[src/rtl/uart_tx_module_pkg.sv]
// Shared constants, state encoding and parity helpers for the UART transmitter.
package uart_tx_module_pkg;

  localparam int unsigned BPS_DIV_9600   = 5208;
  localparam int unsigned BPS_DIV_115200 = 434;

  localparam int unsigned PARITY_NONE = 0;
  localparam int unsigned PARITY_EVEN = 1;
  localparam int unsigned PARITY_ODD  = 2;

  typedef enum logic [2:0] {
    StIdle   = 3'd0,
    StStart  = 3'd1,
    StData   = 3'd2,
    StParity = 3'd3,
    StStop   = 3'd4
  } tx_state_e;

  function automatic logic parity_en(input int unsigned mode);
    return (mode == PARITY_EVEN) || (mode == PARITY_ODD);
  endfunction

  function automatic logic parity_bit(input int unsigned mode, input logic [7:0] data);
    return (mode == PARITY_ODD) ? ~(^data) : ^data;
  endfunction

endpackage

[src/rtl/uart_tx_module_bps.sv]
// Bit-period counter: runs 0..BPS_DIV-1 while enabled and strobes on the last count.
module tx_bps_module #(
  parameter int unsigned BPS_DIV = 5208
) (
  input  logic CLK,
  input  logic RSTn,
  input  logic Count_Sig,
  output logic BPS_CLK
);

  localparam logic [12:0] CntMax = 13'(BPS_DIV - 1);

  logic [12:0] cnt_q, cnt_d;

  always_comb begin
    cnt_d = cnt_q;
    if (!Count_Sig) begin
      cnt_d = 13'd0;
    end else if (cnt_q == CntMax) begin
      cnt_d = 13'd0;
    end else begin
      cnt_d = cnt_q + 13'd1;
    end
  end

  always_ff @(posedge CLK or negedge RSTn) begin
    if (!RSTn) begin
      cnt_q <= 13'd0;
    end else begin
      cnt_q <= cnt_d;
    end
  end

  assign BPS_CLK = Count_Sig && (cnt_q == CntMax);

endmodule

[src/rtl/uart_tx_module.sv]
// UART transmitter: start bit, 8 data bits LSB first, optional parity, 1 or 2 stop bits.
module uart_tx_module
  import uart_tx_module_pkg::*;
#(
  parameter int unsigned BPS_DIV     = BPS_DIV_9600,
  parameter int unsigned PARITY_MODE = PARITY_NONE,
  parameter int unsigned STOP_BITS   = 1
) (
  input  logic       CLK,
  input  logic       RSTn,
  input  logic       En_Sig,
  input  logic [7:0] TX_Data,
  output logic       TX_Pin_Out,
  output logic       Busy_Sig,
  output logic       Done_Sig
);

  localparam logic ParEn    = parity_en(PARITY_MODE);
  localparam logic StopLast = (STOP_BITS == 2) ? 1'b1 : 1'b0;

  tx_state_e  state_q, state_d;
  logic [7:0] shift_q, shift_d;
  logic [2:0] idx_q, idx_d;
  logic       par_q, par_d;
  logic       stop_q, stop_d;
  logic       tx_q, tx_d;
  logic       busy_q, busy_d;
  logic       done_q, done_d;
  logic       bps_clk;

  tx_bps_module #(
    .BPS_DIV(BPS_DIV)
  ) u_bps (
    .CLK      (CLK),
    .RSTn     (RSTn),
    .Count_Sig(busy_q),
    .BPS_CLK  (bps_clk)
  );

  // tx_d is the level for the bit being entered, so the line changes on the same edge as state.
  always_comb begin
    state_d = state_q;
    shift_d = shift_q;
    idx_d   = idx_q;
    par_d   = par_q;
    stop_d  = stop_q;
    tx_d    = tx_q;
    busy_d  = busy_q;
    done_d  = 1'b0;
    unique case (state_q)
      StIdle: begin
        tx_d   = 1'b1;
        busy_d = 1'b0;
        if (En_Sig) begin
          shift_d = TX_Data;
          par_d   = parity_bit(PARITY_MODE, TX_Data);
          idx_d   = 3'd0;
          stop_d  = 1'b0;
          state_d = StStart;
          busy_d  = 1'b1;
          tx_d    = 1'b0;
        end
      end
      StStart: begin
        if (bps_clk) begin
          state_d = StData;
          idx_d   = 3'd0;
          tx_d    = shift_q[0];
        end
      end
      StData: begin
        if (bps_clk) begin
          shift_d = shift_q >> 1;
          idx_d   = idx_q + 3'd1;
          if (idx_q == 3'd7) begin
            if (ParEn) begin
              state_d = StParity;
              tx_d    = par_q;
            end else begin
              state_d = StStop;
              tx_d    = 1'b1;
            end
          end else begin
            tx_d = shift_q[1];
          end
        end
      end
      StParity: begin
        if (bps_clk) begin
          state_d = StStop;
          tx_d    = 1'b1;
        end
      end
      StStop: begin
        tx_d = 1'b1;
        if (bps_clk) begin
          if (stop_q == StopLast) begin
            state_d = StIdle;
            busy_d  = 1'b0;
            done_d  = 1'b1;
          end else begin
            stop_d = 1'b1;
          end
        end
      end
      default: begin
        state_d = StIdle;
        tx_d    = 1'b1;
        busy_d  = 1'b0;
      end
    endcase
  end

  always_ff @(posedge CLK or negedge RSTn) begin
    if (!RSTn) begin
      state_q <= StIdle;
      shift_q <= 8'd0;
      idx_q   <= 3'd0;
      par_q   <= 1'b0;
      stop_q  <= 1'b0;
      tx_q    <= 1'b1;
      busy_q  <= 1'b0;
      done_q  <= 1'b0;
    end else begin
      state_q <= state_d;
      shift_q <= shift_d;
      idx_q   <= idx_d;
      par_q   <= par_d;
      stop_q  <= stop_d;
      tx_q    <= tx_d;
      busy_q  <= busy_d;
      done_q  <= done_d;
    end
  end

  assign TX_Pin_Out = tx_q;
  assign Busy_Sig   = busy_q;
  assign Done_Sig   = done_q;

endmodule

[config.mk]
export PLATFORM = ihp-sg13g2
export DESIGN_NAME = uart_tx_module
export DESIGN_NICKNAME = d
export VERILOG_FILES = /design/src/rtl/uart_tx_module_pkg.sv /design/src/rtl/uart_tx_module_bps.sv /design/src/rtl/uart_tx_module.sv
export SDC_FILE = /design/constraint.sdc
export NUM_CORES = 1
export LEC_CHECK = 0
export BUFFER_PORTS_ARGS = -buffer_cell sg13g2_buf_1
export CAP_MARGIN = 40
export CORE_AREA = 18 18 107 110
export DETAILED_ROUTE_END_ITERATION = 6
export DIE_AREA = 0 0 125 128
export GPL_TIMING_DRIVEN = 1
export PLACE_DENSITY_LB_ADDON = 0.3
export SYNTH_ARGS = -nofsm -noshare
export SYNTH_HDL_FRONTEND = slang
export SYNTH_SLANG_ARGS = --single-unit
[constraint.sdc]
create_clock -name CLK -period 2.7 [get_ports CLK]
set_input_delay 0.54 -clock CLK [delete_from_list [all_inputs] [get_ports CLK]]
set_output_delay 0.54 -clock CLK [all_outputs]
set_load 0.02 [all_outputs]
==> out/metrics.yaml, run 1 <==
placement:
  place_area_um2: 3090
  gp_congestion: 0.465
  hpwl_um: 3640
  numPortBuffers: 13
floorplanning:
  core_um2: 8010
  initial_core_util: 0.381
  io_pins: 14
  die_y_um: 128
  die_x_um: 125
  dieArea_um2: 16000
  taps: 0
  rows: 24
synthesis:
  synth_seq_cells: 30
  synth_warnings: 1
  netlist_area_um2: 3060
  synth-seq-area-share: 0.481
  synth_nets: 206
  syn_avg_cell_area_um2: 15.7
  ys_types: 30
  synthCells: 195
sta:
  tightest_slew_ns: 0.339
  max_slew_margin: 0.865
  holdWs_ns: 0.301
  max_freq_ghz: 0.720
  rsz0062_at_grt: "no"
  drv_slew: 0
  fin_worst_skew_ns: 0.00339
  hold_violations: 0
  min_period_ns: 1.39
  tns_ns: 0
  setup_viol: 0
  period_share: 0.514
  drv_fanout: 0
global_routing:
  antenna_found_initial: 0
  grt_overflow: 0
  grt_util_all_layers: 0.0469
  first_global_vias: 1402
  grt_pass1_wl_um: 8110
  grt_max_degree: 9
cells_and_area:
  area_delta_synth_final_pct: 5.64
  drive_above_1_share: 0.0550
  final_area_um2: 3230
  nFillCells: 517
  layout.nets: 229
  final_cell_mix: "30 x dfrbpq_1, 30 x nor2_1, 22 x buf_1, 18 x inv_1"
  antenna_cells: 0
hold_path:
  hold_path_class: "flip-flop to flip-flop"
clock_tree:
  clock_sink_count: 30
  ctsHoldBuffers: 0
  clkLatencyLatePin_ns: 0.22
  cts-resized-gates: 0
  cts_tree: "built"
  clockBufferDepth: 2
  root_buffer: "buf_4"
  cts_setup_buffers: 0
  numCtsBuffers: 9
  cts-htree-levels: 3
  clk_pin_slew_ns: 0.04
detailed_routing:
  vias_per_cell: 6.33
  wl_metal3_um: 2140
  metal2_length_um: 2640
  antenna_left: 0
  drc: 0
  drt_iter0_markers: 81
  num_vias: 1380
  wl_um: 4890
  wl_per_cell_um: 22.4
  drt_pass1_iterations: 4
  wl_metal4_um: 99
critical_path:
  crit_slowest_cell: "nand3_1"
  critical_path.startpoint_type: "flip-flop"
  crit_chain: "and3_1 -> nand3_1 -> nor3_2 -> a221oi_1"
  end_kind: "flip-flop"
  critPathRequiredTime_ns: 2.78
  crit_arrival_ns: 1.47
  path_class: "flip-flop to flip-flop"
  critPathMaxStageDelay_ns: 0.34
  crit_fanout: 8
status:
  status: "complete, no violations"
pwr:
  cellPowerDensity_nw_per_um2: 250
  ir_drop_v: 0.00153
  p_leak_nw: 308
flow_run:
  cap_violations: 0
## cells by family (layout without fill, tap and decap cells)
kind of cell | Yosys count | after routing | synth area share
simple gates | 98 | 98 | 0.282
flops | 30 | 30 | 0.481
compound gates | 27 | 27 | 0.0986
buf+inv | 26 | 49 | 0.0707
xor+xnor | 13 | 13 | 0.0618
mux | 1 | 1 | 0.00594
## layer usage
layer | part of all wire | global-route usage | vias to the layer above
Metal1 | - | - | 730
Metal4 | 0.020 | 0 | 0
Metal5 | 0 | 0 | -
Metal2 | 0.54 | 0.127 | 625
Metal3 | 0.44 | 0.0694 | 25
## area by class of cell
class	count	area [um2]	area share
sequential	30	1470	0.455
timing repair buffer	22	160	0.0495
multi-input combinational	139	1370	0.424
clock buffer	9	131	0.0405
clock inverter	2	10.9	0.00337
inverter	16	87.1	0.0270
## cell usage after synthesis (all sizes together)
library cell / count / area share
xnor2: 9 / 0.043
nand3: 11 / 0.033
and2: 10 / 0.030
inv: 16 / 0.029
mux2: 1 / 0.0059
a21o: 1 / 0.0042
nand2b: 1 / 0.0030
dfrbpq: 30 / 0.48
a221oi: 9 / 0.043
buf: 10 / 0.042
or3: 1 / 0.0042
nor4: 2 / 0.0071
nand4: 8 / 0.029
xor2: 4 / 0.019
nor3: 9 / 0.029
a21oi: 6 / 0.018
and3: 2 / 0.0083
nor2: 31 / 0.075
and4: 1 / 0.0048
a22oi: 2 / 0.0071
or2: 1 / 0.0030
o21ai: 9 / 0.027
nor2b: 10 / 0.031
nand2: 11 / 0.026
## state kept, by name (all words and copies together) (netlist names)
signal	count
TX_Pin_Out	1
Busy_Sig	1
u_bps.cnt_q	13
idx_q	3
state_q	3
Done_Sig	1
shift_q	8
## worst max-delay path: cells and delay by family, from the launching register on
family	cells	cell delay [ns]
flip-flops	1	0.22
AND/OR/NAND/NOR	3	0.88
AO/OA/AOI/OAI	1	0.15
## power by group
| group | internal (W) | switching, W |
|---|---|---|
| combinational | 0.00000353 | 0.00000750 |
| sequential | 0.000569 | 0 |
| clock | 0.000124 | 0.000102 |
## final timing paths
check	startpoint	to	slack, ns	depth (start not counted)
worst max-delay path	u_bps.cnt_q[0]$_DFF_PN0_	shift_q[4]$_DFFE_PN0P_	1.31	4
worst min-delay path	u_bps.cnt_q[0]$_DFF_PN0_	u_bps.cnt_q[0]$_DFF_PN0_	0.30	1
worst max register to register	u_bps.cnt_q[0]$_DFF_PN0_	shift_q[4]$_DFFE_PN0P_	1.31	4
worst min register to register	u_bps.cnt_q[0]$_DFF_PN0_	u_bps.cnt_q[0]$_DFF_PN0_	0.30	1
max in group asynchronous	RSTn	Done_Sig$_DFF_PN0_	1.67	3
min in group asynchronous	RSTn	u_bps.cnt_q[1]$_DFF_PN0_	0.72	2
## through the flow
stage / cells / total power [W] / setup slack [ns] / util
2_1_floorplan: 195 / 0.000576 / 1.51 / -
3_3_place_gp: 207 / 0.000586 / 1.28 / 0.385
3_5_place_dp: 207 / 0.000586 / 1.24 / 0.385
4_1_cts: 218 / 0.000816 / 1.32 / 0.403
5_1_grt: 218 / 0.000836 / 1.18 / 0.403
6_report: 218 / 0.000806 / 1.31 / 0.403
(Power assumes the default switching activity.)
==> run 2: changes to the inputs <==
Clock period 2.7 ns to 1.18 ns, I/O delays scaled along.
==> run 2 against run 1 <==
Combinational power grew to 2.9 times the previous value; clock-buffer cell count unchanged; clock skew barely moved; sequential power rose by 130%; critical endpoint is now TX_Pin_Out$_DFFE_PN1P_; highest routed layer unchanged; routed wire length up 2.5%; utilization rose by 2.4 points; cell count is 8.7% higher; largest power group unchanged.
==> out/metrics.yaml, run 2 (synthesized netlist as in run 1, its figures left out) <==
floorplanning:
  io_pins: 14  # unchanged
  taps: 0  # unchanged
  die_y_um: 128  # unchanged
  dieArea_um2: 16000  # unchanged
  initial_core_util: 0.381  # unchanged
  core_um2: 8010  # unchanged
  rows: 24  # unchanged
  die_x_um: 125  # unchanged
critical_path:
  crit_fanout: 8  # unchanged
  r2r_setup_slack_ns: 0.1  # -1.21 ns
  path_class: "flip-flop to flip-flop"
  end_kind: "flip-flop"
  critPathRequiredTime_ns: 1.28  # -1.50 ns
  r2r-end: "TX_Pin_Out$_DFFE_PN1P_"
  r2r-start: "u_bps.cnt_q[0]$_DFF_PN0_"
  crit_arrival_ns: 1.19  # -0.28 ns
  critical_path.startpoint_type: "flip-flop"
  rr_worst_depth: 5  # +1
sta:
  holdWs_ns: 0.194  # -0.107 ns
  max_freq_ghz: 0.924  # +28%
  hold_violations: 0  # unchanged
  tns_ns: 0  # unchanged
  worst_slack_ns: 0.0977  # -1.21 ns
  tightest_slew_ns: 0.278  # -0.0618 ns
  max_slew_margin: 0.889  # +0.0246
  period_share: 0.917  # +0.403
  fin_worst_skew_ns: 0.00337  # -0.0000184 ns
  drv_slew: 0  # unchanged
  setup_viol: 0  # unchanged
  drv_fanout: 0  # unchanged
  rsz0062_at_grt: "yes"
  min_period_ns: 1.08  # -0.306 ns
global_routing:
  first_global_vias: 1453  # +3.6%
  grt_overflow: 0  # unchanged
  use_metal3: 0.0745  # +0.00510
  grt_util_all_layers: 0.0480  # +0.00109
  grt_max_degree: 9  # unchanged
  grtUsagemetal2: 0.125  # -0.00183
  antenna_found_initial: 0  # unchanged
  grt_use_metal4: 0  # unchanged
  top_usage_layer: "Metal2"
  grt_pass1_wl_um: 8400  # +3.6%
placement:
  place_area_um2: 3230  # +4.6%
  hpwl_um: 3840  # +5.6%
  gp_congestion: 0.477  # +2.6%
  pre_cts_ws_ns: 0.0252  # -1.21 ns
  numPortBuffers: 13  # unchanged
pwr:
  combPwrFrac: 0.017  # +0.003
  total_power_w: 0.00185  # +130%
  p_switching_w: 0.000255  # +130%
  p_int_w: 0.00160  # +130%
  ir_drop_v: 0.00549  # +260%
  p_leak_nw: 297  # -3.6%
  cellPowerDensity_nw_per_um2: 541  # +120%
  sw_frac_of_total: 0.138  # +0.00153
  clkPwrFrac: 0.280  # about the same
  sequentialPowerShare: 0.703  # -0.003
detailed_routing:
  wl_metal3_um: 2220  # +3.8%
  antenna_left: 0  # unchanged
  vias_per_cell: 5.92  # -6.4%
  drc: 0  # unchanged
  drt_iter0_markers: 53  # -35%
  wl_metal4_um: 43  # -57%
  wl_um: 5010  # +2.5%
  metal2_length_um: 2740  # +3.7%
  wl_per_cell_um: 21.1  # -5.7%
  drt_pass1_iterations: 4  # unchanged
  num_vias: 1404  # +1.7%
clock_tree:
  clockBufferDepth: 2  # unchanged
  numCtsBuffers: 9  # unchanged
  clk_pin_slew_ns: 0.04  # about the same
  root_buffer: "buf_4"
  clkLatencyLatePin_ns: 0.22  # about the same
  cts_tree: "built"
  cts-htree-levels: 3  # unchanged
  clock_sink_count: 30  # unchanged
cells_and_area:
  final_common_cell: "buf_1"
  largestRegisters: "u_bps.cnt_q x13, shift_q x8"
  largest_reg_flops: 13  # unchanged
  final_cell_mix: "34 x buf_1, 30 x dfrbpq_1, 30 x nor2_1, 18 x inv_1"
  antenna_cells: 0  # unchanged
  largest_register: "u_bps.cnt_q"
  drive_above_1_share: 0.0844  # +0.0293
  final_area_um2: 3420  # +6.0%
  area_delta_synth_final_pct: 12.0
  layout.nets: 248  # +8.3%
hold_path:
  holdPathStages: 3  # +2
  hold_path_class: "input port to flip-flop"
  hold_start: "TX_Data[0]"
  holdPathEnd: "shift_q[0]$_DFFE_PN0P_"
status:
  status: "complete, no violations"
flow_run:
  cap_violations: 0  # unchanged
## run 2: per-stage QoR
step	std cells	util
finish	237	0.427
global route	237	0.427
CTS	235	0.421
detailed placement	224	0.403
global placement	224	0.403
floorplan	195	-
## run 2: layout make-up
cell class / instances / area (um2)
fillers: 519 / 4590
flip-flops and latches: 30 / 1470
multi-input cells: 139 / 1370
repair buffers: 41 / 350
clock buffers: 9 / 131
inverters: 16 / 87.1
clock inverters: 2 / 10.9
## run 2: per-layer routing
layer,part of all wire,vias up
Metal4,0.0086,0
Metal2,0.55,622
Metal1,-,769
Metal3,0.44,13
Metal5,0,-
## run 2: power by group through the flow
stage / combinational, W / sequential [W] / clock (W)
after floorplan: 0.00000173 / 0.00132 / 0
final: 0.0000315 / 0.00130 / 0.000519
after global routing: 0.0000346 / 0.00130 / 0.000576
after global placement: 0.0000315 / 0.00131 / 0
after detailed placement: 0.0000317 / 0.00131 / 0
after CTS: 0.0000320 / 0.00130 / 0.000536
## run 2: worst max path at each step
| stage | from | to | cells past startpoint |
|---|---|---|---|
| 2_1_floorplan | u_bps.cnt_q[0]$_DFF_PN0_ | idx_q[0]$_DFFE_PN0P_ | 7 |
| 3_3_place_gp | u_bps.cnt_q[0]$_DFF_PN0_ | shift_q[5]$_DFFE_PN0P_ | 5 |
| 3_5_place_dp | u_bps.cnt_q[0]$_DFF_PN0_ | shift_q[4]$_DFFE_PN0P_ | 5 |
| 4_1_cts | u_bps.cnt_q[0]$_DFF_PN0_ | shift_q[2]$_DFFE_PN0P_ | 5 |
| 5_1_grt | u_bps.cnt_q[6]$_DFF_PN0_ | shift_q[4]$_DFFE_PN0P_ | 5 |
| 6_report | u_bps.cnt_q[0]$_DFF_PN0_ | TX_Pin_Out$_DFFE_PN1P_ | 5 |
## run 2: repair_timing
action / 4_1_cts / 5_1_grt
gates resized for setup: 0 / 4
hold buffers: 0 / 0
setup buffers: 0 / 2
endpoints found under the setup margin: 0 / 12
## run 2: critical path, stage by stage, from the launching register on
cell,delay [ns]
dfrbpq_1,0.22
and3_1,0.17
nand3_1,0.08
buf_1,0.16
o21ai_1,0.15
mux2_1,0.18
